==> config.mk <==
export PLATFORM = ihp-sg13g2
export DESIGN_NAME = program_loader
export DESIGN_NICKNAME = d
export VERILOG_FILES = /design/src/rtl/program_loader.sv
export SDC_FILE = /design/constraint.sdc
export NUM_CORES = 1
export LEC_CHECK = 0
export ABC_AREA = 1
export BUFFER_PORTS_ARGS = -buffer_cell sg13g2_buf_2
export CAP_MARGIN = 20
export CORE_ASPECT_RATIO = 1.25
export CORE_MARGIN = 25
export CORE_UTILIZATION = 40
export DETAILED_ROUTE_END_ITERATION = 10
export MAX_ROUTING_LAYER = Metal4
export PLACE_DENSITY = 0.73
export SETUP_SLACK_MARGIN = 0.1
export SYNTH_ARGS = -nofsm -noshare
export SYNTH_HDL_FRONTEND = slang
export SYNTH_SLANG_ARGS = --single-unit
==> constraint.sdc <==
create_clock -name clock -period 3.1 [get_ports clock]
set_input_delay 0.62 -clock clock [delete_from_list [all_inputs] [get_ports clock]]
set_output_delay 0.62 -clock clock [all_outputs]
set_load 0.05 [all_outputs]
==> src/rtl/program_loader.sv <==
// Streams address/count-framed program bytes from an upstream source into CPU memory while holding the CPU off.
// Optional trailing checksum byte per frame when LOADER_CHECKSUM_EN is defined.
module program_loader #(
  parameter int ADDR_W = 5,
  parameter int DATA_W = 8
) (
  input  logic              clock,
  input  logic              reset,
  input  logic              load,
  input  logic              in_valid,
  input  logic [DATA_W-1:0] in_data,
  output logic              in_ready,
  output logic              mem_we,
  output logic [ADDR_W-1:0] mem_addr,
  output logic [DATA_W-1:0] mem_data,
  output logic              cpu_hold,
  output logic              frame_done,
  output logic              err,
  output logic [ADDR_W:0]   bytes_loaded
);

`ifdef LOADER_CHECKSUM_EN
  typedef enum logic [2:0] {IDLE, ADDR, COUNT, DATA, CHK} state_t;
`else
  typedef enum logic [2:0] {IDLE, ADDR, COUNT, DATA} state_t;
`endif

  localparam logic [ADDR_W:0] CNT_ONE = {{ADDR_W{1'b0}}, 1'b1};

  state_t            state;
  logic [ADDR_W-1:0] base;
  logic [ADDR_W:0]   frame_len;
  logic [ADDR_W:0]   frame_idx;
  logic [ADDR_W:0]   idx_next;
  logic              accept;
`ifdef LOADER_CHECKSUM_EN
  logic [7:0]        sum;
`endif

  assign in_ready = load && (state != IDLE);
  assign accept   = in_valid && in_ready;
  assign idx_next = frame_idx + CNT_ONE;

  always_ff @(posedge clock or negedge reset) begin
    if (!reset) begin
      state        <= IDLE;
      base         <= '0;
      frame_len    <= '0;
      frame_idx    <= '0;
      mem_we       <= 1'b0;
      mem_addr     <= '0;
      mem_data     <= '0;
      cpu_hold     <= 1'b1;
      frame_done   <= 1'b0;
      err          <= 1'b0;
      bytes_loaded <= '0;
`ifdef LOADER_CHECKSUM_EN
      sum          <= '0;
`endif
    end else begin
      mem_we     <= 1'b0;
      frame_done <= 1'b0;
      cpu_hold   <= load || (state != IDLE);
      case (state)
        IDLE: begin
          if (load) begin
            state <= ADDR;
            err   <= 1'b0;
          end
        end
        ADDR: begin
          if (!load) begin
            state <= IDLE;
          end else if (accept) begin
            base         <= in_data[ADDR_W-1:0];
            bytes_loaded <= '0;
            frame_idx    <= '0;
`ifdef LOADER_CHECKSUM_EN
            sum          <= '0;
`endif
            state        <= COUNT;
          end
        end
        COUNT: begin
          if (!load) begin
            err   <= 1'b1;
            state <= IDLE;
          end else if (accept) begin
            // A zero count means a full memory image: the extra top bit encodes 2**ADDR_W.
            frame_len <= {(in_data[ADDR_W-1:0] == '0), in_data[ADDR_W-1:0]};
            state     <= DATA;
          end
        end
        DATA: begin
          if (!load) begin
            err   <= 1'b1;
            state <= IDLE;
          end else if (accept) begin
            mem_we       <= 1'b1;
            mem_addr     <= base + frame_idx[ADDR_W-1:0];
            mem_data     <= in_data;
            frame_idx    <= idx_next;
            bytes_loaded <= bytes_loaded + CNT_ONE;
`ifdef LOADER_CHECKSUM_EN
            sum          <= sum + in_data[7:0];
            if (idx_next == frame_len) state <= CHK;
`else
            if (idx_next == frame_len) begin
              state      <= ADDR;
              frame_done <= 1'b1;
            end
`endif
          end
        end
`ifdef LOADER_CHECKSUM_EN
        CHK: begin
          if (!load) begin
            err   <= 1'b1;
            state <= IDLE;
          end else if (accept) begin
            if (in_data[7:0] == sum) frame_done <= 1'b1;
            else                     err        <= 1'b1;
            state <= ADDR;
          end
        end
`endif
        default: state <= IDLE;
      endcase
    end
  end

endmodule

# [After elaboration in Yosys (flattened, before gate mapping)]
# Index checks and enable logic that the tools add are counted.
[op_classes] add_sub_neg=3 n_eq_ne=14 n_mux=27 n_reduce_logical=15
[ops] op="6-bit 2-to-1 mux" n=6
[ops] op="3-bit 2-to-1 mux" n=8
[ops] op="6-bit one-hot mux with 2 select lines" n=2
[ops] op="6-bit by 1-bit adder with 6-bit output, second input constant" n=2
[ops] op="2-bit != test, second input constant" n=6
[ops] op="3-bit != test, second input constant" n=4
[ops] op="3-bit one-hot mux with 4 select lines" n=1
[ops] op="3-bit AND reduction" n=4
[ops] op="5-bit AND reduction" n=2
[ops] op="1-bit 2-to-1 mux" n=9
[ops] op="3-bit by 2-bit equality test with 1-bit output, second input constant" n=2
[ops] op="6-bit equality test" n=1
[ops] op="5-bit adder" n=1
[ops] op="5-bit logical NOT" n=1
[ops] op="2-bit nonzero test" n=2
[ops] op="3-bit by 1-bit equality test with 1-bit output, second input constant" n=1
[ops] op="3-bit logical NOT" n=1
[ops] op="3-bit nonzero test" n=1
[ops] op="1-bit logical AND" n=2
[ops] op="1-bit one-hot mux with 2 select lines" n=1
[ops] op="2-bit OR reduction" n=1
[ops] op="1-bit logical OR" n=1
[word_totals] regBits=43 output_inout_bits=24

# [Logic depth before layout (Yosys ltp)]
# Gate-level depths: netlist of the first run.
[logic_depth] ltp_word=6 ltp_mapped=14 mapped_depth_nobuf=13

# [Least setup slack after synthesis of the first run]
# OpenSTA, ideal clock, no wires.
[synth_timing] path_kind="input port to flip-flop" from="in load" to="reg state[1]" arrival_time_ps=1607 path_slack_ps=1373 stages=12 n_path_buf=0 cell_sequence="inv_2 > nor2_1 > nor2b_1 > nand2_1 > nor2_1 > nand2_1 > nor2_2 > nand2_2 > nand2_2 > nand2_2 > nand2_1 > nand2_1"
[synth_between] elab_chain_len=4 word_cells_on_any_way=12 classes_between="eq/ne (5); mux (4); reduce/logical (3)"
[synth_rtl] item="start: declaration" line_no="9" text="input logic load,"
[synth_rtl] item="1-bit logical AND (*)" line_no="40" text="assign in_ready = load && (state != IDLE);"
[synth_rtl] item="via in_ready" line_no="12" text="output logic in_ready,"
[synth_rtl] item="1-bit logical AND (*)" line_no="41" text="assign accept = in_valid && in_ready;"
[synth_rtl] item="3-bit != test (no line)"
[synth_rtl] item="5-bit AND reduction (no line) (*)"
[synth_rtl] item="end signal: assignment" line_no="46" text="state <= IDLE;"
[synth_rtl] item="end signal: assignment" line_no="67" text="state <= ADDR;"
[synth_rtl] item="end signal: assignment" line_no="73" text="state <= IDLE;"
[synth_rtl] item="end: declaration" line_no="30" text="state_t state;"
# The timed path passes the listed nets; every way through them passes the cells marked *.
# A chain may end at the register's enable or synchronous reset.

# [Final worst setup path of the first run]
[layout_timing] from="in load" to="reg mem_data[3]"
[layout_between] elab_chain_len=3
[layout_rtl] item="1-bit logical AND" line_no="40"
[layout_rtl] item="1-bit logical AND" line_no="41"
[layout_rtl] item="3-bit AND reduction (no line) (*)"
[layout_rtl] item="end signal: assignment" line_no="101" text="mem_data <= in_data;"
[layout_rtl] item="end: declaration" line_no="15" text="output logic [DATA_W-1:0] mem_data,"
# Mark *: on every way between the ends. The rest lies on a longest branch, timed or not.

==> metrics.csv, run 1 <==
stage,metric,value,unit
timing,finClkSkew,0.00482,ns
clock_tree,hold_buffers,0,
global_routing,grt_overflow,0,
timing,drv_slew,0,
clock_tree,post_cts_resized,0,
clock_tree,postCtsSetupRepairBufs,0,
detailed_routing,antenna_left,0,
die,die_h,158,µm
logic_synthesis,synth.distinct_cells,23,
clock_tree,root_buffer,buf_4,
pwr,p_int,1.36,mW
detailed_routing,metal2Wirelength,4.06,mm
clock_tree,clk_latency,0.23,ns
pwr,power.switching,0.645,mW
clock_tree,cts.reportedPaths.clkPinSlew,0.04,ns
timing,relSlewSlack,86.5,%
worst_setup_path,path_cells,buf_2 > inv_2 > nor3_2 > inv_2 > nor2_1 > buf_1 > buf_1 > nor2_1 > a21oi_1,
global_routing,grt_max_degree,9,
placed_design,hpwl,5.12,mm
timing,tightest_slew,0.338,ns
pwr,total_power,2.01,mW
timing,period_share,56.9,%
clock_tree,clockBufferDepth,2,
logic_synthesis,ys_seq_elements,42,
logic_synthesis,yosys.area.top_type,dfrbpq_1,
global_routing,grt_usage,5.96,%
layout,area_delta_synth_final,12.5,%
timing,rsz0062_at_grt,no,
logic_synthesis,yosysTopAreaCellShare,55.2,%
detailed_routing,drt_iter0_drc,62,
min_path,hp-class,reg -> reg,
logic_synthesis,synth.avg_cell_area,15.9,µm²
die,core_area,0.00909,mm²
die,rows,28,
worst_setup_path,critPathTopFamily,buffers and inverters,
layout,antennaDiodeCount,0,
pwr,clockPowerShare,11.7,%
logic_synthesis,synth_area_leaders,"dfrbpq_1 55%, nand2_1 10%, a21oi_1 5.6%",
logic_synthesis,yosys_warnings,1,
worst_setup_path,cp.required,3.20,ns
timing,tns,0,ns
detailed_routing,routed_wl,6.26,mm
layout,design.final.nets,299,
pwr,p_per_area,478,mW/mm²
timing,hold_viol,0,
worst_setup_path,path_max_fanout,8,
detailed_routing,dr_wl_metal3,2.12,mm
placed_design,gp_congestion,0.543,
run,cap_violations,0,
die,io_pins,36,
worst_setup_path,critical_path_class,in -> reg,
worst_setup_path,startpoint_type,primary input,
logic_synthesis,synth.cell_area,0.00373,mm²
timing,layout_setup_ws,1.34,ns
pwr,p_sw_share,32.2,%
detailed_routing,via_per_inst,5.36,
worst_setup_path,cp_num_buf_inv,5,
worst_setup_path,crit_arrival,1.86,ns
timing,clock.fmax,567,MHz
placed_design,pre_cts_ws,1.10,ns
global_routing,antenna_found_initial,0,
timing,fin_crit,1.76,ns
logic_synthesis,seq_area_frac_synth,55.2,%
pwr,pwr-share-comb,31.7,%
die,start_util,41.0,%
clock_tree,cts_tree,done,
detailed_routing,drtPass1Iterations,4,
timing,drv_fanout,0,
detailed_routing,routed-wl-metal4,77,µm
pwr,pwr-share-seq,56.6,%
detailed_routing,wl_per_cell,21.5,µm
die,dieArea,0.0215,mm²
timing,setup_viol,0,
die,dieWidth,136,µm
run_status,status,completed,
global_routing,grt_pass1_wl,10.2,mm
logic_synthesis,syn_inst,234,
layout,drive_gt1_share,19.2,%
clock_tree,h-tree-depth,3,
timing,whs,0.286,ns
die,n_tap_cell,0,
clock_tree,cts_buffers,9,
layout,postLayoutCoreUtil,46.1,%
pwr,leakage,320,nW
logic_synthesis,syn-num-nets,246,
placed_design,port_buffers,35,
worst_setup_path,slowest_delay,0.27,ns
detailed_routing,num_vias,1561,
pwr,worst_ir_drop_vdd,3.54,mV
clock_tree,cts.sinks,42,
global_routing,grt_pass1_vias,1626,
worst_setup_path,endpoint_kind,flip-flop,
detailed_routing,drc_errors,0,
worst_setup_path,critical_path.slowest_cell,nor2_1,
==> per-layer routing <==
layer / vias to the layer above / track usage, % / part of all wire (%)
Metal5: - / - / 0
Metal4: 0 / 0 / 1.2
Metal3: 14 / 5.36 / 34
Metal2: 665 / 12.7 / 65
Metal1: 882 / - / -
==> power by group through the flow <==
stage	Combinational [mW]	Clock, mW	Sequential, mW
after global routing	0.701	0.258	1.16
after CTS	0.645	0.238	1.14
after global placement	0.629	0	1.15
final	0.637	0.234	1.14
after floorplan	0.340	0	1.29
after detailed placement	0.641	0	1.15
==> sequential cells by signal (all words and copies together) (netlist names) <==
signal,cells
frame_len,6
mem_we,1
cpu_hold,1
frame_done,1
base,5
mem_data,8
bytes_loaded,6
err,1
mem_addr,5
state,2
frame_idx,6
==> tightest hold or removal path: cells and delay by family, from the launching register on <==
| family | cells | cell delay, ns |
|---|---|---|
| AO/OA/AOI/OAI | 2 | 0.07 |
| flip-flops | 1 | 0.18 |
==> through the flow <==
stage	area (µm²)	cells
floorplan	3730	234
global placement	4030	276
detailed placement	4030	276
CTS	4200	291
global route	4200	291
finish	4200	291
==> synthesized netlist by cell type <==
master and number:
xor2_1 1, buf_2 2, nand3_1 8, inv_2 2, nor2_2 2, buf_16 1, buf_8 1, nor2_1 25
nand2b_1 3, inv_1 27, nor3_2 2, dfrbpq_1 42, o21ai_1 17, nand2_2 6, mux2_1 3, nand2_1 53
a21oi_1 23, xnor2_1 9, nor3_1 1, nand4_1 3, buf_4 1, nor2b_1 1, nor4_1 1
==> logic make-up after synthesis <==
| group | share of synthesized area, % |
|---|---|
| compound gates | 9.73 |
| xor+xnor | 3.89 |
| buf+inv | 7.05 |
| flops | 55.2 |
| mux | 1.46 |
| simple gates | 22.7 |
==> cell usage in the layout (no fill, tap or decap), drive strengths merged <==
cell type / count
xnor2: 9
dfrbpq: 42
inv: 35
nor4: 1
nand3: 8
nor2b: 1
nand2b: 3
o21ai: 17
buf: 56
nand2: 59
a21oi: 23
nor2: 27
mux2: 3
nand4: 3
nor3: 3
xor2: 1
==> area by class of cell <==
type                       instances  area, µm²
fill                             574       4900
clock buffer                       9        131
timing repair buffer              47        405
clock inverter                     6       32.7
inverter                          29        161
multi-input combinational        158       1410
sequential                        42       2060
==> worst paths after layout <==
kind	to	slack [ns]	startpoint	cells past startpoint
setup / recovery	mem_data[3]$_DFFE_PN0P_	1.34	load	9
hold / removal	err$_DFFE_PN0P_	0.29	err$_DFFE_PN0P_	2
setup reg to reg	mem_data[3]$_DFFE_PN0P_	1.56	state[0]$_DFFE_PN0P_	8
hold reg to reg	err$_DFFE_PN0P_	0.29	err$_DFFE_PN0P_	2
max in group asynchronous	frame_len[1]$_DFFE_PN0P_	1.97	reset	3
min in group asynchronous	frame_idx[5]$_DFFE_PN0P_	0.59	reset	1
Note: power is estimated with default switching activity, not from simulation.
==> inputs of run 2 (changes only) <==
ABC_AREA = 0   (was 1)
clock period = 1.8 ns   (was 3.1 ns; I/O delays follow)
==> metrics.csv, run 2 <==
stage,metric,value,unit,change
global_routing,antenna_found_initial,0,,unchanged
clock_tree,cts_buffers,9,,unchanged
timing,finClkSkew,0.00552,ns,+0.000698 ns
clock_tree,root_buffer,buf_4,,
logic_synthesis,synth_top_flop_cell,dfrbpq_1,,
worst_setup_path,cp_num_buf_inv,1,,-4
detailed_routing,routed_wl,6.25,mm,-0.24%
pwr,pwr-share-comb,19.6,%,-12 points
layout,design.final.nets,262,,-12%
pwr,power.switching,0.590,mW,-8.6%
timing,period_share,68.0,%,
pwr,leakage,326,nW,+1.9%
clock_tree,cts.reportedPaths.clkPinSlew,0.05,ns,about the same
timing,hold_viol,0,,unchanged
worst_setup_path,critical_path_class,reg -> reg,,
placed_design,gp_congestion,0.604,,+11%
worst_setup_path,reg2reg_from,state[1]$_DFFE_PN0P_,,
timing,relSlewSlack,87.2,%,+0.66 points
placed_design,port_buffers,35,,unchanged
die,start_util,41.3,%,+0.31 points
logic_synthesis,yosys_warnings,1,,unchanged
timing,clock.fmax,816,MHz,
logic_synthesis,synth_area_leaders,"dfrbpq_1 54%, mux2_1 9.6%, o21ai_1 6.7%",,
worst_setup_path,cp.required,1.90,ns,-1.30 ns
pwr,p_int,1.87,mW,+37%
logic_synthesis,synth.avg_cell_area,18.8,µm²,+18%
logic_synthesis,synth.distinct_cells,31,,+35%
timing,setup_viol,0,,unchanged
logic_synthesis,yosys.area.top_type,dfrbpq_1,,
run,cap_violations,0,,unchanged
die,dieWidth,137,µm,+0.41%
worst_setup_path,path_cells,nand2_2 > or2_1 > buf_1 > nor2_1 > nand2_1 > o21ai_1,,
detailed_routing,drt_iter0_drc,63,,+1.6%
detailed_routing,dr_wl_metal3,2.44,mm,+15%
timing,fin_crit,1.22,ns,
logic_synthesis,synth_mux_area_share,9.60,%,+8.1 points
pwr,worst_ir_drop_vdd,3.84,mV,+8.6%
clock_tree,cts.sinks,42,,unchanged
logic_synthesis,ys_seq_elements,42,,unchanged
global_routing,grt_usage,5.66,%,-0.29 points
detailed_routing,wl_per_cell,24.6,µm,+14%
detailed_routing,drtPass1Iterations,4,,unchanged
logic_synthesis,syn_inst,201,,-14%
clock_tree,h-tree-depth,3,,unchanged
clock_tree,post_cts_resized,0,,unchanged
detailed_routing,drc_errors,0,,unchanged
min_path,hp-class,reg -> reg,,
global_routing,grt_max_degree,9,,unchanged
logic_synthesis,yosysTopAreaCellShare,54.4,%,-0.71 points
timing,tns,0,ns,unchanged
clock_tree,postCtsSetupRepairBufs,0,,unchanged
logic_synthesis,synth_comb_area_leader,simple AND/OR/NAND/NOR gates,,
timing,drv_slew,0,,unchanged
logic_synthesis,yosys.area_share.simple,13.4,%,-9.3 points
worst_setup_path,critical_path.slowest_cell,dfrbpq_1,,
layout,most-common-layout-cells,"42 x dfrbpq_1, 35 x buf_2, 28 x o21ai_1",,
min_path,hold_end,mem_addr[1]$_DFFE_PN0P_,,
clock_tree,cts_tree,done,,
detailed_routing,metal2Wirelength,3.72,mm,-8.5%
layout,final_common_cell,dfrbpq_1,,
pwr,p_sw_share,24.0,%,-8.2 points
die,die_h,159,µm,+0.45%
worst_setup_path,critPathTopFamily,simple AND/OR/NAND/NOR gates,,
logic_synthesis,seq_area_frac_synth,54.4,%,-0.71 points
worst_setup_path,startpoint_type,flip-flop,,
min_path,hp-start,mem_addr[1]$_DFFE_PN0P_,,
timing,whs,0.286,ns,-0.000398 ns
worst_setup_path,path_max_fanout,8,,unchanged
die,io_pins,36,,unchanged
pwr,p_per_area,586,mW/mm²,+23%
timing,drv_fanout,0,,unchanged
worst_setup_path,r2r_cells,6,,-2
global_routing,grt_pass1_wl,9.96,mm,-2.3%
detailed_routing,via_per_inst,6.01,,+12%
die,n_tap_cell,0,,unchanged
detailed_routing,num_vias,1526,,-2.2%
layout,fill_cells,554,,-3.5%
placed_design,hpwl,4.88,mm,-4.8%
clock_tree,clockBufferDepth,2,,unchanged
logic_synthesis,synth_compound_area_share,10.8,%,+1.1 points
pwr,total_power,2.46,mW,+23%
global_routing,grt_pass1_vias,1531,,-5.8%
layout,antennaDiodeCount,0,,unchanged
logic_synthesis,synth_common_cells,"42 x dfrbpq_1, 28 x o21ai_1, 20 x mux2_1, 16 x nand2_1, 13 x nor2_1",,
global_routing,grt_overflow,0,,unchanged
worst_setup_path,endpoint_kind,flip-flop,,
pwr,pwr-share-seq,63.8,%,+7.2 points
die,rows,28,,unchanged
detailed_routing,antenna_left,0,,unchanged
logic_synthesis,syn-num-nets,213,,-13%
die,core_area,0.00914,mm²,+0.56%
pwr,clockPowerShare,16.6,%,+4.9 points
die,dieArea,0.0217,mm²,+0.86%
worst_setup_path,crit_arrival,1.33,ns,-0.53 ns
run_status,status,completed,,
worst_setup_path,reg2reg_slack,0.58,ns,-0.98 ns
detailed_routing,routed-wl-metal4,92,µm,+19%
timing,tightest_slew,0.321,ns,-0.0166 ns
timing,rsz0062_at_grt,no,,
min_path,min_path_cells,2,,unchanged
worst_setup_path,reg2reg_to,frame_idx[5]$_DFFE_PN0P_,,
worst_setup_path,slowest_delay,0.29,ns,+0.02 ns
layout,top_register,mem_data,,
logic_synthesis,synth_most_common_cell,dfrbpq_1,,
layout,drive_gt1_share,19.3,%,+0.047 points
logic_synthesis,synthXorXnorAreaFrac,4.99,%,+1.1 points
clock_tree,clk_latency,0.23,ns,about the same
clock_tree,hold_buffers,0,,unchanged
layout,largest_reg_flops,8,,unchanged
layout,area_delta_synth_final,11.0,%,
logic_synthesis,synth.cell_area,0.00378,mm²,+1.3%
[run 2: cell types whose count changed in the layout (fill, tap and decap cells not counted), sizes merged, moves of 3 or more]
| cell | change |
|---|---|
| nand2 | -42 |
| a21oi | -18 |
| mux2 | +17 |
| inv | -15 |
| nor2 | -14 |
| o21ai | +11 |
| a22oi | +5 |
| nor2b | +4 |
| buf | +3 |
[run 2: worst reg2reg max path, stage delays in order (launching register included)]
cell,delay (ns)
dfrbpq_1,0.29
nand2_2,0.13
or2_1,0.19
buf_1,0.19
nor2_1,0.13
nand2_1,0.07
o21ai_1,0.09
[run 2: layout make-up]
class,count,area [µm²],area share [%]
Multi-Input combinational cell,133,1470,35.0
Timing Repair Buffer,50,426,10.2
Inverter,14,79.8,1.90
Sequential cell,42,2060,49.0
Clock buffer,9,131,3.11
Clock inverter,6,32.7,0.779
[run 2: worst max path at each step]
| stage | from | endpoint | slack, ns | cells after the start |
|---|---|---|---|---|
| final | state[1]$_DFFE_PN0P_ | frame_idx[5]$_DFFE_PN0P_ | 0.58 | 6 |
| after global routing | state[1]$_DFFE_PN0P_ | frame_idx[5]$_DFFE_PN0P_ | 0.43 | 6 |
| after CTS | state[1]$_DFFE_PN0P_ | mem_addr[4]$_DFFE_PN0P_ | 0.55 | 7 |
| after floorplan | in_valid | state[1]$_DFFE_PN0P_ | 0.73 | 8 |
| after detailed placement | load | base[1]$_DFFE_PN0P_ | 0.46 | 4 |
| after global placement | load | mem_addr[4]$_DFFE_PN0P_ | 0.51 | 8 |
[run 2: metrics by stage]
step	cells	worst slack, ns	util (%)	instance area (µm²)
2_1_floorplan	201	0.727	-	3780
3_3_place_gp	239	0.505	44.1	4030
3_5_place_dp	239	0.464	44.1	4030
4_1_cts	254	0.552	45.9	4190
5_1_grt	254	0.434	45.9	4190
6_report	254	0.575	45.9	4190
[run 2: kinds of logic after synthesis]
family | count (synthesis)
flops | 42
compound gates | 42
xor+xnor | 13
buf+inv | 26
simple gates | 58
mux | 20
[run 2: power by group through the flow]
stage / clock network (mW) / registers (mW) / logic, mW
after global routing: 0.455 / 1.59 / 0.520
after CTS: 0.421 / 1.57 / 0.490
after floorplan: 0 / 1.72 / 0.210
final: 0.409 / 1.57 / 0.481
after global placement: 0 / 1.59 / 0.484
after detailed placement: 0 / 1.59 / 0.488
[run 2: routing by layer]
| metal | part of all wire, % | vias to the layer above | global-route usage [%] |
|---|---|---|---|
| Metal5 | 0 | - | - |
| Metal4 | 1.5 | 0 | 0 |
| Metal2 | 59 | 682 | 11.5 |
| Metal1 | - | 822 | - |
| Metal3 | 39 | 22 | 5.55 |
==> inputs of run 3 (changes only) <==
ABC_AREA = 1   (was 0)
clock period = 1.15 ns   (was 1.8 ns; I/O delays follow)
==> metrics.csv, run 3 (synthesis results as in run 1) <==
stage,metric,value,unit,change
timing,tightest_slew,0.234,ns,-0.0867 ns
global_routing,grt_usage,6.36,%,+0.70 points
timing,period_share,101,%,+33 points
worst_setup_path,path_common_cell,nand2_2,,
worst_setup_path,endpoint_kind,flip-flop,,
timing,drv_fanout,0,,unchanged
die,core_area,0.00909,mm²,-0.56%
timing,setup_viol,2,,+2
detailed_routing,antenna_left,0,,unchanged
die,die_h,158,µm,-0.44%
clock_tree,cts_buffers,9,,unchanged
worst_setup_path,slowest_delay,0.22,ns,-0.07 ns
timing,clock.fmax,858,MHz,+5.1%
worst_setup_path,crit_arrival,1.28,ns,-0.05 ns
detailed_routing,num_vias,1702,,+12%
layout,largest_reg_flops,8,,unchanged
pwr,worst_ir_drop_vdd,6.42,mV,+67%
min_path,min_path_cells,3,,+1
worst_setup_path,startpoint_type,flip-flop,,
run_status,status,"finished, violations left",,
placed_design,dpl_cell_area,0.00427,mm²,+5.9%
placed_design,gp_congestion,0.558,,-7.6%
clock_tree,cts_tree,done,,
worst_setup_path,critPathTopFamily,simple AND/OR/NAND/NOR gates,,
global_routing,grt_pass1_vias,1672,,+9.2%
worst_setup_path,critical_path.slowest_cell,dfrbpq_2,,
layout,most-common-layout-cells,"50 x nand2_1, 38 x buf_2, 37 x dfrbpq_1",,
worst_setup_path,path_cells,nand3_1 > nor2_2 > nand2_2 > nand3_1 > nand2_1 > nor2_2 > nand2_2 > nand2_2 > nand2_2 > nand2_2 > nand2_1,,
pwr,leakage,306,nW,-6.2%
detailed_routing,drtPass1Iterations,4,,unchanged
detailed_routing,drc_errors,0,,unchanged
layout,design.final.nets,327,,+25%
run,cap_violations,0,,unchanged
die,io_pins,36,,unchanged
min_path,hp-class,in -> reg,,
global_routing,grt_overflow,0,,unchanged
die,dieArea,0.0215,mm²,-0.86%
detailed_routing,drt_iter0_drc,56,,-11%
layout,final_common_cell,nand2_1,,
worst_setup_path,reg2reg_to,state[1]$_DFFE_PN0P_,,
detailed_routing,routed_wl,6.81,mm,+9.0%
clock_tree,clockBufferDepth,2,,unchanged
clock_tree,root_buffer,buf_4,,
die,n_tap_cell,0,,unchanged
worst_setup_path,path_max_fanout,5,,-3
layout,area_delta_synth_final,23.3,%,
detailed_routing,wl_per_cell,21.3,µm,-13%
layout,top_register,mem_data,,
worst_setup_path,critical_path_class,reg -> reg,,
layout,final_area,0.00460,mm²,+9.7%
die,start_util,41.0,%,-0.31 points
timing,finClkSkew,0.00397,ns,-0.00155 ns
layout,fill_cells,531,,-4.2%
global_routing,antenna_found_initial,0,,unchanged
worst_setup_path,cp.required,1.26,ns,-0.64 ns
timing,hold_viol,0,,unchanged
worst_setup_path,reg2reg_from,frame_idx[0]$_DFFE_PN0P_,,
die,dieWidth,136,µm,-0.41%
clock_tree,clk_latency,0.23,ns,about the same
timing,drv_slew,0,,unchanged
clock_tree,hold_buffers,0,,unchanged
pwr,p_per_area,1240,mW/mm²,+110%
run_status,violations,negative setup slack,,
timing,layout_setup_ws,-0.0151,ns,-0.590 ns
timing,relSlewSlack,90.7,%,+3.5 points
timing,whs,0.185,ns,-0.100 ns
die,rows,28,,unchanged
clock_tree,cts.sinks,42,,unchanged
min_path,hp-start,in_data[1],,
global_routing,grt_max_degree,9,,unchanged
clock_tree,h-tree-depth,3,,unchanged
min_path,hold_end,frame_len[1]$_DFFE_PN0P_,,
clock_tree,cts.reportedPaths.clkPinSlew,0.05,ns,about the same
placed_design,hpwl,5.43,mm,+11%
pwr,total_power,5.71,mW,+130%
detailed_routing,via_per_inst,5.32,,-11%
worst_setup_path,reg2reg_slack,-0.02,ns,-0.59 ns
placed_design,port_buffers,35,,unchanged
worst_setup_path,cp_num_buf_inv,0,,-1
layout,antennaDiodeCount,0,,unchanged
timing,rsz0062_at_grt,yes,,
timing,fin_crit,1.17,ns,-0.0598 ns
layout,drive_gt1_share,25.9,%,+6.6 points
global_routing,grt_pass1_wl,10.7,mm,+7.2%
worst_setup_path,r2r_cells,11,,+5
-- run 3: worst max-delay path by stage --
stage / start / endpoint / slack [ns] / depth (start not counted)
4_1_cts: frame_idx[0]$_DFFE_PN0P_ / state[1]$_DFFE_PN0P_ / -0.01 / 12
3_3_place_gp: in_valid / state[1]$_DFFE_PN0P_ / 0.02 / 14
6_report: frame_idx[0]$_DFFE_PN0P_ / state[1]$_DFFE_PN0P_ / -0.02 / 11
3_5_place_dp: frame_idx[0]$_DFFE_PN0P_ / state[1]$_DFFE_PN0P_ / -0.05 / 14
5_1_grt: frame_idx[0]$_DFFE_PN0P_ / state[1]$_DFFE_PN0P_ / -0.11 / 10
2_1_floorplan: state[1]$_DFFE_PN0P_ / state[1]$_DFFE_PN0P_ / 0.009 / 12
-- run 3: per-stage QoR --
| step | setup WS, ns | TNS, ns | utilization [%] | cells |
|---|---|---|---|---|
| floorplan | 0.00934 | 0 | - | 234 |
| global placement | 0.0153 | 0 | 47.0 | 296 |
| detailed placement | -0.0513 | -0.0711 | 47.0 | 296 |
| CTS | -0.0110 | -0.0110 | 49.7 | 315 |
| global route | -0.108 | -0.211 | 50.6 | 320 |
| finish | -0.0151 | -0.0208 | 50.6 | 320 |
-- run 3: routing by layer --
metal	wire length (µm)	vias up	GRT usage, %
Metal5	0	-	-
Metal4	46	0	0
Metal3	2320	16	5.53
Metal2	4440	736	13.8
Metal1	-	950	-
-- run 3: tightest hold or removal path: stages --
cell     delay (ns)
buf_2          0.07
nand2_1        0.04
o21ai_1        0.04
-- run 3: timing repair --
| item | CTS | global route |
|---|---|---|
| setup buffers | 3 | 5 |
| resized for setup | 12 | 8 |
| endpoints found under the setup margin | 5 | 23 |
| pin swaps | 4 | 5 |
-- run 3: cell type report --
class | count | area (µm²) | area share (%)
Sequential cell | 42 | 2070 | 44.9
Clock inverter | 6 | 32.7 | 0.710
Clock buffer | 10 | 138 | 3.00
Timing Repair Buffer | 75 | 751 | 16.3
Inverter | 29 | 167 | 3.63
Multi-Input combinational cell | 158 | 1450 | 31.4
-- run 3: report_power, final --
part           switching [mW]  total [mW]  internal (mW)
clock network           0.339       0.652          0.313
registers               0.253        3.05           2.80
logic                    1.24        2.00          0.765
total                    1.83        5.71           3.88
